$ cat src/rtl/kpg_pkg.sv
// Shared KPG carry-status codes and the single-lane combine function.
// Included by kpg_op and kpg_cmp.
package kpg_pkg;

    localparam logic [1:0] KPG_KILL = 2'b00;
    localparam logic [1:0] KPG_PROP = 2'b01;
    localparam logic [1:0] KPG_GEN  = 2'b11;
    localparam logic [1:0] KPG_RSVD = 2'b10;

    // K or G at position i dominates; P (and reserved) passes i-1 through.
    function automatic logic [1:0] kpg_combine(
        input logic [1:0] xi,
        input logic [1:0] xi1
    );
        logic pass;
        pass = (xi == KPG_PROP) || (xi == KPG_RSVD);
        return pass ? xi1 : xi;
    endfunction

endpackage

$ cat src/rtl/kpg_op.sv
// Combinational single-lane KPG combine operator.
// The illegal-code flag exists only when KPG_CMP_CHECK_EN is defined.
module kpg_op
    import kpg_pkg::*;
(
    input  logic [1:0] xi,
    input  logic [1:0] xi1,
`ifdef KPG_CMP_CHECK_EN
    output logic       ill,
`endif
    output logic [1:0] res
);

    assign res = kpg_combine(xi, xi1);

`ifdef KPG_CMP_CHECK_EN
    assign ill = (xi == KPG_RSVD) || (xi1 == KPG_RSVD);
`endif

endmodule

$ cat src/rtl/kpg_cmp.sv
// Registered parallel KPG combine stage, LANES independent lanes.
// Optional reserved-code checker enabled by KPG_CMP_CHECK_EN (adds err port).
module kpg_cmp
    import kpg_pkg::*;
#(
    parameter int LANES = 8
) (
    input  logic               clk,
    input  logic               rst_n,
    input  logic               in_valid,
    input  logic [2*LANES-1:0] xi,
    input  logic [2*LANES-1:0] xi1,
    output logic [2*LANES-1:0] out,
    output logic               out_valid
`ifdef KPG_CMP_CHECK_EN
    ,
    output logic               err
`endif
);

    logic [2*LANES-1:0] res;
`ifdef KPG_CMP_CHECK_EN
    logic [LANES-1:0]   ill;
`endif

    for (genvar n = 0; n < LANES; n++) begin : g_lane
        kpg_op u_op (
            .xi  (xi[2*n +: 2]),
            .xi1 (xi1[2*n +: 2]),
`ifdef KPG_CMP_CHECK_EN
            .ill (ill[n]),
`endif
            .res (res[2*n +: 2])
        );
    end

    // out holds across invalid cycles; only the valid flag drops.
    always_ff @(posedge clk or negedge rst_n) begin
        if (!rst_n) begin
            out       <= {LANES{KPG_KILL}};
            out_valid <= 1'b0;
        end else begin
            out_valid <= in_valid;
            if (in_valid) begin
                out <= res;
            end
        end
    end

`ifdef KPG_CMP_CHECK_EN
    always_ff @(posedge clk or negedge rst_n) begin
        if (!rst_n) begin
            err <= 1'b0;
        end else begin
            err <= in_valid && (|ill);
        end
    end
`endif

endmodule

$ cat config.mk
export PLATFORM = ihp-sg13g2
export DESIGN_NAME = kpg_cmp
export DESIGN_NICKNAME = d
export VERILOG_FILES = /design/src/rtl/kpg_pkg.sv /design/src/rtl/kpg_op.sv /design/src/rtl/kpg_cmp.sv
export SDC_FILE = /design/constraint.sdc
export NUM_CORES = 1
export LEC_CHECK = 0
export BUFFER_PORTS_ARGS = -buffer_cell sg13g2_buf_2
export CAP_MARGIN = 20
export CORE_MARGIN = 22
export CORE_UTILIZATION = 43
export DETAILED_ROUTE_END_ITERATION = 16
export GPL_ROUTABILITY_DRIVEN = 0
export PLACE_DENSITY = 0.8
export SKIP_CTS_REPAIR_TIMING = 1
export SLEW_MARGIN = 20
export SYNTH_ARGS = -nofsm -noshare
export SYNTH_HDL_FRONTEND = slang
export SYNTH_HIERARCHICAL = 1
export SYNTH_SLANG_ARGS = --single-unit
$ cat constraint.sdc
create_clock -name clk -period 0.8 [get_ports clk]
set_clock_uncertainty 0.15 [all_clocks]
set_input_delay 0.2 -clock clk [delete_from_list [all_inputs] [get_ports clk]]
set_output_delay 0.2 -clock clk [all_outputs]
set_load 0.1 [all_outputs]
### Word-level counts from Yosys, hierarchy flattened

Cells that the tools add are included.
W data, S select, Z words.

* bits in registers: 17
* bits in latches: 0
* RAM bits: 0
* memory bits (read-only): 0
* memories: 0

* $add $sub $neg: 0
* $mul: 0
* div/mod/pow operators: 0
* magnitude comparators: 0
* equality and inequality tests: 16
* shifts and indexed selects: 0
* muxes and demuxes: 8
* bitwise logic cells: 0
* reduce and logical (&&, ||, !) cells: 8

Operator list (number)
* $eq A2 B1 Y1 const B: 8
* $eq A2 B2 Y1 const B: 8
* $mux W2: 8
* $logic_or A1 B1 Y1: 8

### Logic depth before layout (Yosys ltp)

Gate-level depths: netlist of run 1.

* depth after elaboration: 3
* depth in mapped cells: 3
* gate-level depth less buffers: 3

### By module

Netlist of run 1, hierarchy kept.

Modules (own cells, without submodules)
* kpg_cmp: times used 1, cells an instance 35, area each 1224.7 µm²
* kpg_op: times used 8, cells an instance 6, area each 72.6 µm²

### Worst setup path before layout of run 1

No wires, ideal clock.

* kind: flip-flop to flip-flop
* from: reg, netlist name out[0]
* to: reg out[0]
* library setup time: 0.121 ns
* arrival: 0.645 ns
* required time: 0.529 ns
* setup slack: -0.117 ns
* cell stages (with the launch flop): 2
* period minus slack after synthesis: 0.917 ns
* cell sequence: dfrbpq_1 > mux2_2

RTL lines
* end signal: assignment: line kpg_cmp.sv:40 `out <= {LANES{KPG_KILL}};`
* end signal: assignment: line kpg_cmp.sv:45 `out <= res;`
* end: declaration: line kpg_cmp.sv:13 `output logic [2*LANES-1:0] out,`

### Worst setup path in the final report of run 1

* from: reg out[7]
* to: out out[7]

No word-level cell between the ends.

==> impl_table.tex, run 1 <==
\begin{tabular}{lr}
\hline
Metric & Value \\
\hline
\multicolumn{2}{l}{\textbf{STA}} \\
\quad Final cycle utilization of the critical path & 1.09 \\
\quad Unrepaired setup endpoints after global routing & true \\
\quad Maximum clock frequency & roughly 1100 MHz \\
\quad Worst slew slack as a fraction of its limit & 0.958 \\
\quad Fin worst setup slack & -71.2 ps \\
\quad Setup violation total in the final timing report & 17 \\
\quad Count of final max-slew check failures & 0 \\
\quad Worst hold slack & 68.6 ps \\
\quad Max-fanout violation count & 0 \\
\quad Final number of hold-violating endpoints & 0 \\
\quad Final setup TNS & -909 ps \\
\quad Slew of the pin with the lowest slew margin & about 110 ps \\
\quad Final critical path time including I/O delays and setup & 871 ps \\
\multicolumn{2}{l}{\textbf{Die}} \\
\quad Tapcell count & 0 \\
\quad Vertical die dimension & 109 µm \\
\quad Standard-cell row count & 16 \\
\quad Die outline width & 109 µm \\
\quad Count of pins on the block boundary & between 50 and 60 \\
\quad Die ar. & 11800 µm² \\
\quad Core box area & 3890 µm² \\
\quad Initial core utilization & 0.464 \\
\multicolumn{2}{l}{\textbf{Run}} \\
\quad MaxCap Viol Count & 0 \\
\multicolumn{2}{l}{\textbf{Layout}} \\
\quad Combined flip-flop and latch cell area & 864 µm² \\
\quad Signed area change from the synthesized netlist to the final layout & 65.5\% \\
\quad FILL cells & 146 \\
\quad Count of placed standard cells in the final layout, fillers left out & 159 \\
\quad Post-route cell area & about 3000 µm² \\
\quad Fraction of final layout cells with drive strength greater than 1 & 0.824 \\
\quad Fraction of the core area covered by cells at the end of the flow & 0.768 \\
\quad Most frequent cells in the layout & buf\_2 (40), nor2\_2 (32), dfrbpq\_2 (17), a21oi\_2 (16), buf\_1 (15) \\
\quad Nets@finish & a little under 200 \\
\quad Area taken by multi-input logic gates & 882 µm² \\
\quad Number of antenna repair diodes & 0 \\
\quad Leading cell type in the layout, fill and taps excluded & buf\_2 \\
\multicolumn{2}{l}{\textbf{Global routing}} \\
\quad Most Crowded Layer GR & Metal2 \\
\quad Via count of the first global-routing pass & 811 \\
\quad Metal2 Resource Use GR & 0.146 \\
\quad Total Routing Usage GR & 0.0489 \\
\quad Maximum number of pins on one net before global-route repair & 9 \\
\quad First-pass GRT wire length & 6.08 mm \\
\quad Grt Metal4 use & 0 \\
\quad Initial antenna violation count & 0 \\
\quad Congestion Overflow GR & 0 \\
\quad Global routing usage on Metal3 & 0.0612 \\
\multicolumn{2}{l}{\textbf{Synthesis}} \\
\quad Seq/Total Area, Yosys & 0.461 \\
\quad Largest area contributor in the synthesized netlist & dfrbpq\_1 \\
\quad Synth Net Count & approximately 120 \\
\quad Synth Warn \# & 11 \\
\quad Unique cell type count in the Yosys netlist & 6 \\
\quad Cell types occupying the most area after synthesis & dfrbpq\_1 (46\%), nor2\_2 (19\%), a21oi\_2 (13\%), mux2\_1 (10\%), mux2\_2 (6.6\%) \\
\quad Yosys reg bits & 17 \\
\quad Cell area after synthesis & 1810 µm² \\
\quad Mean area per synthesized cell & 21.8 µm² \\
\quad Number of cells produced by synthesis & just over 80 \\
\quad Share of Yosys cell area claimed by the top area cell type & 0.461 \\
\multicolumn{2}{l}{\textbf{Placed design}} \\
\quad Buffers added on ports & between 50 and 60 \\
\quad Final HPWL from detailed placement & 3.66 mm \\
\quad Placed Cells incl. Taps & 137 \\
\quad Placed cell areas & 2530 µm² \\
\multicolumn{2}{l}{\textbf{Detailed routing}} \\
\quad Count of nets left with antenna violations after detail routing & 0 \\
\quad Metal2 wire length & $\sim$3.1 mm \\
\quad Total vias in the final route & just under 900 \\
\quad First-pass iteration count of the detailed router & 4 \\
\quad Average wire length per cell after detail routing & $\sim$31 µm \\
\quad Remaining design rule violation count & 0 \\
\quad Metal4 WL post-DR & 179 µm \\
\quad Routed WL & between 4 and 5 mm \\
\quad Detail-routed via count per cell & around 5.5 \\
\quad Detailed-routed wire length on Metal3 & 1.64 mm \\
\quad Count of routing violations after the opening detailed-route iteration & 62 \\
\multicolumn{2}{l}{\textbf{CTS}} \\
\quad Clock tree from TritonCTS & done \\
\quad Maximum count of clock buffers along a single path & 2 \\
\quad Total clock buffers created by CTS & 5 \\
\quad H-tree Lvls & 2 \\
\quad Clock transition at the registers of the reported paths & 60 ps \\
\quad Clock Root Buffer & buf\_2 \\
\quad Clock insertion delay at the later pin of the skew report & about 180 ps \\
\quad Count of clock tree sinks & 17 \\
\multicolumn{2}{l}{\textbf{Setup path}} \\
\quad Critical-path maximum fanout & 2 \\
\quad Critical path start-end classification & reg -> out \\
\quad Endpoint class of the critical path & output pin \\
\quad Req. time, crit path & 450 ps \\
\quad Worst path cell trace & buf\_8 \\
\quad WP buf/inv & 1 \\
\quad Arrival time of the worst setup path & 520 ps \\
\quad Crit path launch type & register \\
\quad Crit path max-delay cell type & dfrbpq\_2 \\
\quad Family with the most delay on the worst path & flip-flops \\
\quad Largest incremental delay on the critical path & 220 ps \\
\multicolumn{2}{l}{\textbf{Pwr}} \\
\quad Maximum VDD drop & 7.60 mV \\
\quad Leak & 96.9 nW \\
\quad Power density relative to cell area & just over 900 nW/µm² \\
\multicolumn{2}{l}{\textbf{Status}} \\
\quad Failing checks & negative setup slack \\
\quad Status & complete, but fails checks \\
\multicolumn{2}{l}{\textbf{Hold path}} \\
\quad Class of the tightest hold or removal check & in -> reg \\
\hline
\end{tabular}
-- worst reg2reg max path, delay by kind of cell, from the launching register on --
kind     cells  stage delay [ps]
mux          1              110
flops        1              220
buf+inv      1              100
-- where the power goes --
| group | switching (mW) | internal, mW |
|---|---|---|
| sequential | 0.0805 | 1.28 |
| combinational | 0.538 | 0.526 |
| clock | 0.199 | 0.135 |
| total | 0.817 | 1.94 |
-- path summary, 6_finish.rpt --
| kind | slack [ps] | startpoint | depth (start not counted) | to |
|---|---|---|---|---|
| max | -70 | out[7]$_DFFE_PN0P_ | 1 | out[7] |
| min | 70 | in_valid | 2 | out_valid$_DFF_PN0_ |
| max reg2reg | 100 | out[12]$_DFFE_PN0P_ | 2 | out[12]$_DFFE_PN0P_ |
| min reg2reg | 200 | out[11]$_DFFE_PN0P_ | 1 | out[11]$_DFFE_PN0P_ |
| max in group asynchronous | 240 | rst_n | 2 | out[15]$_DFFE_PN0P_ |
| min in group asynchronous | 90 | rst_n | 1 | out[3]$_DFFE_PN0P_ |
-- flip-flops by register name, indices dropped and copies added (netlist names) --
name / count
out: 16
out_valid: 1
-- layout make-up --
class / count / share of cell area
Multi-Input combinational cell: 64 / 0.295
Clock inverter: 3 / 0.00546
Timing Repair Buffer: 70 / 0.395
Sequential cell: 17 / 0.289
Clock buffer: 5 / 0.0152
-- cells by family (layout without fill, tap and decap cells) --
kind of cell | after synthesis | count (layout) | synth area share
AOI/OAI and AO/OA | 16 | 16 | 0.129
and+or+nand+nor | 32 | 32 | 0.193
DFF | 17 | 17 | 0.461
muxes | 16 | 16 | 0.167
buffers and inverters | 2 | 78 | 0.0503
-- per-stage QoR --
| step | setup slack (ps) | power, mW |
|---|---|---|
| after global placement | -21.9 | 2.20 |
| after CTS | -141 | 2.53 |
| after global routing | -101 | 2.84 |
| after detailed placement | -33.8 | 2.22 |
| final | -71.2 | 2.76 |
| after floorplan | 24.9 | 1.84 |
-- layer usage --
layer / part of all wire / vias up
Metal1: - / 446
Metal3: 0.34 / 26
Metal2: 0.63 / 398
Metal4: 0.037 / 0
Metal5: 0 / -
-- Yosys cell counts --
master and count:
buf_16 2, a21oi_2 16, nor2_2 32, dfrbpq_1 17
mux2_1 10, mux2_2 6
(Power assumes the default switching activity.)
==> run 2: changes to the inputs <==
- MAX_ROUTING_LAYER: not set -> Metal4
- PLACE_DENSITY: 0.8 -> 0.77
==> run 2 against run 1 <==
The run still ends with negative setup slack unresolved; via count shrank 5.4%; sequential share of layout area grew 0.90 points; power shrank 2.4%; clock power is essentially flat; first-iteration DRC count shrank 56%; setup slack gained 2.3 ps; worst hold slack lost 1.7 ps; sequential power is essentially flat; combinational power shrank 5%; cell count shrank 1.9%; critical path type unchanged; largest cell class unchanged.
==> impl_table.tex, run 2 (synthesis results as in run 1) <==
\begin{tabular}{lr}
\hline
Metric & Value \\
\hline
\multicolumn{2}{l}{\textbf{Global routing}} \\
\quad Congestion Overflow GR & 0 (unchanged) \\
\quad Total Routing Usage GR & 0.0656 (+0.0167) \\
\quad First-pass GRT wire length & 5.93 mm (-2.5\%) \\
\quad Initial antenna violation count & 0 (unchanged) \\
\quad Maximum number of pins on one net before global-route repair & 9 (unchanged) \\
\quad Via count of the first global-routing pass & 845 (+4.2\%) \\
\multicolumn{2}{l}{\textbf{Layout}} \\
\quad Flip-flop count of the largest register, all copies and words added & 16 (unchanged) \\
\quad Most frequent cells in the layout & buf\_2 (39), nor2\_2 (32), a21oi\_2 (16), dfrbpq\_2 (16) \\
\quad Leading cell type in the layout, fill and taps excluded & buf\_2 \\
\quad Number of antenna repair diodes & 0 (unchanged) \\
\quad Signed area change from the synthesized netlist to the final layout & 60.2\% \\
\quad Fraction of final layout cells with drive strength greater than 1 & 0.833 (+0.00943) \\
\quad Largest Register & out \\
\quad Fraction of the core area covered by cells at the end of the flow & 0.743 (-0.0247) \\
\quad Post-route cell area & 2890 µm² (-3.2\%) \\
\quad Nets@finish & 190 (-1.6\%) \\
\quad Registers with the highest flip-flop counts & out x16, out\_valid x1 \\
\multicolumn{2}{l}{\textbf{Detailed routing}} \\
\quad Remaining design rule violation count & 0 (unchanged) \\
\quad Routed WL & 4.46 mm (-8.6\%) \\
\quad Total vias in the final route & 823 (-5.4\%) \\
\quad Count of nets left with antenna violations after detail routing & 0 (unchanged) \\
\quad Average wire length per cell after detail routing & 28.6 µm (-6.9\%) \\
\quad Detail-routed via count per cell & 5.28 (-3.6\%) \\
\quad First-pass iteration count of the detailed router & 4 (unchanged) \\
\quad Count of routing violations after the opening detailed-route iteration & 27 (-56\%) \\
\multicolumn{2}{l}{\textbf{Die}} \\
\quad Tapcell count & 0 (unchanged) \\
\quad Standard-cell row count & 16 (unchanged) \\
\quad Count of pins on the block boundary & 52 (unchanged) \\
\quad Initial core utilization & 0.464 (unchanged) \\
\quad Core box area & 3890 µm² (unchanged) \\
\quad Die outline width & 109 µm (unchanged) \\
\quad Vertical die dimension & 109 µm (unchanged) \\
\quad Die ar. & 11800 µm² (unchanged) \\
\multicolumn{2}{l}{\textbf{Placed design}} \\
\quad Final HPWL from detailed placement & 3.43 mm (-6.4\%) \\
\quad Placed cell areas & 2530 µm² (+0.29\%) \\
\quad Buffers added on ports & 51 (unchanged) \\
\multicolumn{2}{l}{\textbf{Setup path}} \\
\quad Critical path start-end classification & reg -> out \\
\quad Req. time, crit path & 450 ps (about the same) \\
\quad Endpoint class of the critical path & output pin \\
\quad Worst path cell trace & buf\_16 \\
\quad Arrival time of the worst setup path & 520 ps (about the same) \\
\quad Family with the most delay on the worst path & flip-flops \\
\quad WP buf/inv & 1 (unchanged) \\
\quad Critical-path maximum fanout & 2 (unchanged) \\
\quad Crit path launch type & register \\
\quad Largest incremental delay on the critical path & 230 ps (about the same) \\
\quad Crit path max-delay cell type & dfrbpq\_2 \\
\multicolumn{2}{l}{\textbf{Pwr}} \\
\quad Net load switching power & 0.796 mW (-2.5\%) \\
\quad Leak & 97.0 nW (about the same) \\
\quad Switching share of total power & 0.296 (about the same) \\
\quad Power density relative to cell area & 931 nW/µm² (+0.82\%) \\
\quad Combinational share of power & 0.374 (-0.012) \\
\quad Maximum VDD drop & 4.57 mV (-40\%) \\
\quad Final Power & 2.69 mW (-2.4\%) \\
\quad Internal power summed over all cells & 1.89 mW (-2.4\%) \\
\quad Clock power share & 0.123 (+0.002) \\
\quad Relative contribution of sequential cells to total power & 0.502 (+0.009) \\
\multicolumn{2}{l}{\textbf{STA}} \\
\quad Maximum clock frequency & 1150 MHz (+0.26\%) \\
\quad Count of final max-slew check failures & 0 (unchanged) \\
\quad Worst slew slack as a fraction of its limit & 0.959 (about the same) \\
\quad Unrepaired setup endpoints after global routing & true \\
\quad Final cycle utilization of the critical path & 1.09 (-0.00287) \\
\quad Slew of the pin with the lowest slew margin & 103 ps (-1.67 ps) \\
\quad Final critical path time including I/O delays and setup & 869 ps (-2.30 ps) \\
\quad Setup violation total in the final timing report & 17 (unchanged) \\
\quad Final number of hold-violating endpoints & 0 (unchanged) \\
\quad Final setup TNS & -971 ps (-61.9 ps) \\
\quad Max-fanout violation count & 0 (unchanged) \\
\quad Fin worst setup slack & -68.9 ps (+2.30 ps) \\
\quad Worst hold slack & 66.9 ps (-1.71 ps) \\
\multicolumn{2}{l}{\textbf{Hold path}} \\
\quad Class of the tightest hold or removal check & in -> reg \\
\multicolumn{2}{l}{\textbf{CTS}} \\
\quad Count of clock tree sinks & 17 (unchanged) \\
\quad Maximum count of clock buffers along a single path & 2 (unchanged) \\
\quad Clock insertion delay at the later pin of the skew report & 190 ps (about the same) \\
\quad Total clock buffers created by CTS & 5 (unchanged) \\
\quad H-tree Lvls & 2 (unchanged) \\
\quad Clock transition at the registers of the reported paths & 60 ps (about the same) \\
\quad Clock Root Buffer & buf\_2 \\
\quad Clock tree from TritonCTS & done \\
\multicolumn{2}{l}{\textbf{Status}} \\
\quad Status & complete, but fails checks \\
\quad Failing checks & negative setup slack \\
\multicolumn{2}{l}{\textbf{Run}} \\
\quad MaxCap Viol Count & 0 (unchanged) \\
\hline
\end{tabular}
-- run 2: cell count changes in the layout (fill, tap and decap cells not counted), sizes merged --
cell / before / now
buf: 75 / 72
-- run 2: worst paths after layout --
kind / startpoint / to / slack, ps / cells past startpoint
worst max-delay path: out[6]$_DFFE_PN0P_ / out[6] / -70 / 1
worst min-delay path: in_valid / out_valid$_DFF_PN0_ / 70 / 2
worst max register to register: out[0]$_DFFE_PN0P_ / out[0]$_DFFE_PN0P_ / 70 / 3
worst min register to register: out[9]$_DFFE_PN0P_ / out[9]$_DFFE_PN0P_ / 200 / 1
max in group asynchronous: rst_n / out[11]$_DFFE_PN0P_ / 280 / 2
min in group asynchronous: rst_n / out[4]$_DFFE_PN0P_ / 100 / 1
-- run 2: layout make-up --
class                      count  area [µm²]
sequential                    17         862
timing repair buffer          67        1090
clock inverter                 3        16.3
fill                         170         998
multi-input combinational     64         882
clock buffer                   5        45.4
-- run 2: stage by stage --
stage | setup slack (ps) | cells
2_1_floorplan | 24.9 | 83
3_3_place_gp | -24.9 | 136
3_5_place_dp | -30.1 | 136
4_1_cts | -138 | 144
5_1_grt | -110 | 156
6_report | -68.9 | 156
-- run 2: power by group through the flow --
stage / Combinational, mW / Clock (mW) / Sequential, mW
2_1_floorplan: 0.159 / 0 / 1.68
3_3_place_gp: 0.851 / 0 / 1.35
3_5_place_dp: 0.866 / 0 / 1.35
4_1_cts: 0.868 / 0.333 / 1.34
5_1_grt: 1.05 / 0.368 / 1.36
6_report: 1.01 / 0.332 / 1.35
-- run 2: metal layers --
layer	up-vias	wire length, µm	share of wire	GRT usage
Metal1	440	-	-	-
Metal2	371	2910	0.65	0.142
Metal3	12	1480	0.33	0.0576
Metal4	0	64	0.014	0
Metal5	-	0	0	-
-- run 2: worst register-to-register path: cells and delay by family (launching register included) --
kind	cells	stage delay (ps)
muxes	1	120
DFF	1	210
buffers and inverters	2	130
==> run 3: changes to the inputs <==
- ABC_AREA: not set -> 1
==> run 3 against run 2 <==
The run still ends with negative setup slack unresolved; maximum frequency is 0.79% higher; setup slack improved by 6.8 ps; worst hold slack improved by 13 ps; non-clock buffer count is 3 higher; largest power group unchanged.
==> impl_table.tex, run 3 <==
\begin{tabular}{lr}
\hline
Metric & Value \\
\hline
\multicolumn{2}{l}{\textbf{Layout}} \\
\quad Fraction of the core area covered by cells at the end of the flow & 0.724 (-0.0198) \\
\quad Number of antenna repair diodes & 0 (unchanged) \\
\quad Registers with the highest flip-flop counts & out x16, out\_valid x1 \\
\quad Flip-flop count of the largest register, all copies and words added & 16 (unchanged) \\
\quad Signed area change from the synthesized netlist to the final layout & 57.0\% \\
\quad Largest Register & out \\
\quad Leading cell type in the layout, fill and taps excluded & buf\_2 \\
\quad Count of placed standard cells in the final layout, fillers left out & 192 (+23\%) \\
\quad Nets@finish & 226 (+19\%) \\
\quad Most frequent cells in the layout & buf\_2 (40), nand2\_2 (28), nand2\_1 (28), inv\_1 (19) \\
\quad Fraction of final layout cells with drive strength greater than 1 & 0.563 (-0.271) \\
\multicolumn{2}{l}{\textbf{Global routing}} \\
\quad Maximum number of pins on one net before global-route repair & 9 (unchanged) \\
\quad Most Crowded Layer GR & Metal2 \\
\quad First-pass GRT wire length & 6.15 mm (+3.6\%) \\
\quad Metal2 Resource Use GR & 0.147 (+0.00522) \\
\quad Congestion Overflow GR & 0 (unchanged) \\
\quad Total Routing Usage GR & 0.0681 (+0.00250) \\
\quad Initial antenna violation count & 0 (unchanged) \\
\quad Global routing usage on Metal3 & 0.0599 (+0.00234) \\
\quad Via count of the first global-routing pass & 898 (+6.3\%) \\
\quad Grt Metal4 use & 0 (unchanged) \\
\multicolumn{2}{l}{\textbf{Detailed routing}} \\
\quad Remaining design rule violation count & 0 (unchanged) \\
\quad Count of nets left with antenna violations after detail routing & 0 (unchanged) \\
\quad Routed WL & 4.07 mm (-8.6\%) \\
\quad Average wire length per cell after detail routing & 21.2 µm (-26\%) \\
\quad Count of routing violations after the opening detailed-route iteration & 31 (+15\%) \\
\quad Detail-routed via count per cell & 4.72 (-10\%) \\
\quad Total vias in the final route & 907 (+10\%) \\
\quad First-pass iteration count of the detailed router & 4 (unchanged) \\
\multicolumn{2}{l}{\textbf{Synthesis}} \\
\quad Cell area after synthesis & 1780 µm² (-1.4\%) \\
\quad Mean area per synthesized cell & 15.2 µm² (-30\%) \\
\quad Simple-gate portion of the synthesized area & 0.318 (+0.125) \\
\quad Synth Warn \# & 11 (unchanged) \\
\quad Number of cells produced by synthesis & 117 (+41\%) \\
\quad Dominant combinational cell family by area after synthesis & simple AND/OR/NAND/NOR gates \\
\quad Share of Yosys cell area claimed by the top area cell type & 0.468 (+0.00658) \\
\quad Cell types occupying the most area after synthesis & dfrbpq\_1 (47\%), nand2\_2 (17\%), nand2\_1 (11\%), a21oi\_1 (8.2\%), buf\_16 (5.1\%) \\
\quad Xor and xnor area share after synthesis & 0 (unchanged) \\
\quad Largest area contributor in the synthesized netlist & dfrbpq\_1 \\
\quad Synth Net Count & 152 (+29\%) \\
\quad Commonest cells post-synth & nand2\_1 (28), nand2\_2 (28), dfrbpq\_1 (17) \\
\quad Primary flip-flop cell chosen by synthesis mapping & dfrbpq\_1 \\
\quad Yosys reg bits & 17 (unchanged) \\
\quad Portion of netlist area occupied by mux cells & 0 (-0.167) \\
\quad Fraction of the mapped netlist area in compound gates & 0.0815 (-0.0471) \\
\quad Seq/Total Area, Yosys & 0.468 (+0.00658) \\
\quad Unique cell type count in the Yosys netlist & 9 (+3) \\
\multicolumn{2}{l}{\textbf{Placed design}} \\
\quad Worst setup slack after placement & -57.0 ps (-26.9 ps) \\
\quad Buffers added on ports & 51 (unchanged) \\
\quad Placed Cells incl. Taps & 175 (+29\%) \\
\quad Final HPWL from detailed placement & 3.42 mm (-0.27\%) \\
\multicolumn{2}{l}{\textbf{Die}} \\
\quad Die ar. & 11700 µm² (-0.84\%) \\
\quad Core box area & 3860 µm² (-0.75\%) \\
\quad Count of pins on the block boundary & 52 (unchanged) \\
\quad Initial core utilization & 0.461 (-0.00309) \\
\quad Standard-cell row count & 16 (unchanged) \\
\quad Tapcell count & 0 (unchanged) \\
\quad Die outline width & 108 µm (-0.42\%) \\
\quad Vertical die dimension & 108 µm (-0.42\%) \\
\multicolumn{2}{l}{\textbf{Setup path}} \\
\quad R2R cell count & 3 (unchanged) \\
\quad Crit path launch type & register \\
\quad Number of gates on the worst path with buffers counted & 1 (unchanged) \\
\quad Critical path launch point & out[10]\$\_DFFE\_PN0P\_ \\
\quad Largest incremental delay on the critical path & 210 ps (-20 ps) \\
\quad Launching point of the worst reg2reg path & out[14]\$\_DFFE\_PN0P\_ \\
\quad Family with the most delay on the worst path & flip-flops \\
\quad Critical path start-end classification & reg -> out \\
\quad Critical path capture point & out[10] \\
\quad R2r setup slk & 140 ps (+70 ps) \\
\quad Req. time, crit path & 450 ps (about the same) \\
\quad Endpoint class of the critical path & output pin \\
\quad Terminus of the critical flop-to-flop path & out[14]\$\_DFFE\_PN0P\_ \\
\quad Arrival time of the worst setup path & 510 ps (about the same) \\
\quad WP buf/inv & 1 (unchanged) \\
\quad Critical-path maximum fanout & 2 (unchanged) \\
\quad Crit path max-delay cell type & dfrbpq\_2 \\
\quad Worst path cell trace & buf\_8 \\
\multicolumn{2}{l}{\textbf{STA}} \\
\quad Maximum clock frequency & 1160 MHz (+0.79\%) \\
\quad Worst hold slack & 79.7 ps (+12.8 ps) \\
\quad Setup violation total in the final timing report & 17 (unchanged) \\
\quad Worst slew slack as a fraction of its limit & 0.941 (-0.0182) \\
\quad Unrepaired setup endpoints after global routing & true \\
\quad Count of final max-slew check failures & 0 (unchanged) \\
\quad Final critical path time including I/O delays and setup & 862 ps (-6.82 ps) \\
\quad Fin worst setup slack & -62.1 ps (+6.82 ps) \\
\quad Final number of hold-violating endpoints & 0 (unchanged) \\
\quad Slew of the pin with the lowest slew margin & 149 ps (+45.6 ps) \\
\quad Max-fanout violation count & 0 (unchanged) \\
\quad Final cycle utilization of the critical path & 1.08 (-0.00853) \\
\multicolumn{2}{l}{\textbf{CTS}} \\
\quad Clock transition at the registers of the reported paths & 60 ps (about the same) \\
\quad Clock insertion delay at the later pin of the skew report & 190 ps (about the same) \\
\quad Count of clock tree sinks & 17 (unchanged) \\
\quad Clock tree from TritonCTS & done \\
\quad Total clock buffers created by CTS & 5 (unchanged) \\
\quad H-tree Lvls & 2 (unchanged) \\
\quad Clock Root Buffer & buf\_2 \\
\quad Maximum count of clock buffers along a single path & 2 (unchanged) \\
\multicolumn{2}{l}{\textbf{Pwr}} \\
\quad Leak & 95.9 nW (-1.1\%) \\
\quad Power density relative to cell area & 874 nW/µm² (-6.1\%) \\
\quad Maximum VDD drop & 7.41 mV (+62\%) \\
\multicolumn{2}{l}{\textbf{Status}} \\
\quad Status & complete, but fails checks \\
\quad Failing checks & negative setup slack \\
\multicolumn{2}{l}{\textbf{Hold path}} \\
\quad Class of the tightest hold or removal check & in -> async \\
\multicolumn{2}{l}{\textbf{Run}} \\
\quad MaxCap Viol Count & 0 (unchanged) \\
\hline
\end{tabular}
==> run 3: changes by cell type after synthesis, sizes merged <==
cell,previous run,this run
buf,2,3
mux2,16,0
nor2,32,8
inv,0,17
nand2,0,56
==> run 3: how the worst min path moves through the flow <==
stage	from	slack (ps)	to
after floorplan	in_valid	80	out_valid$_DFF_PN0_
after global placement	out[8]$_DFFE_PN0P_	140	out[8]$_DFFE_PN0P_
after detailed placement	out[10]$_DFFE_PN0P_	140	out[10]$_DFFE_PN0P_
after CTS	rst_n	70	out[11]$_DFFE_PN0P_
after global routing	rst_n	50	out[11]$_DFFE_PN0P_
final	rst_n	80	out[11]$_DFFE_PN0P_
==> run 3: routing by layer <==
| layer | routed length [µm] | vias up |
|---|---|---|
| Metal1 | - | 515 |
| Metal2 | 2670 | 386 |
| Metal3 | 1370 | 6 |
| Metal4 | 31 | 0 |
| Metal5 | 0 | - |
==> run 3: cell families (layout without fill, tap and decap cells) <==
family,after synthesis,after routing
buffers and inverters,20,95
AOI/OAI and AO/OA,16,16
DFF,17,17
and+or+nand+nor,64,64
==> run 3: layout make-up <==
class,count,area (µm²)
Multi-Input combinational cell,80,711
Clock buffer,5,45.4
Inverter,17,122
Clock inverter,3,16.3
Timing Repair Buffer,70,1040
Fill cell,180,1070
Sequential cell,17,862
==> run 3: power by group <==
| part | internal (mW) | total [mW] | switching (mW) |
|---|---|---|---|
| clock | 0.135 | 0.329 | 0.194 |
| combinational | 0.349 | 0.801 | 0.452 |
| sequential | 1.26 | 1.31 | 0.0520 |
| total | 1.74 | 2.44 | 0.698 |
==> run 3: through the flow <==
stage	TNS, ps	total power [mW]	cell area [µm²]
floorplan	0	1.74	1810
global placement	-532	2.04	2540
detailed placement	-646	2.06	2540
CTS	-1250	2.38	2610
global route	-1530	2.53	2790
finish	-872	2.44	2790
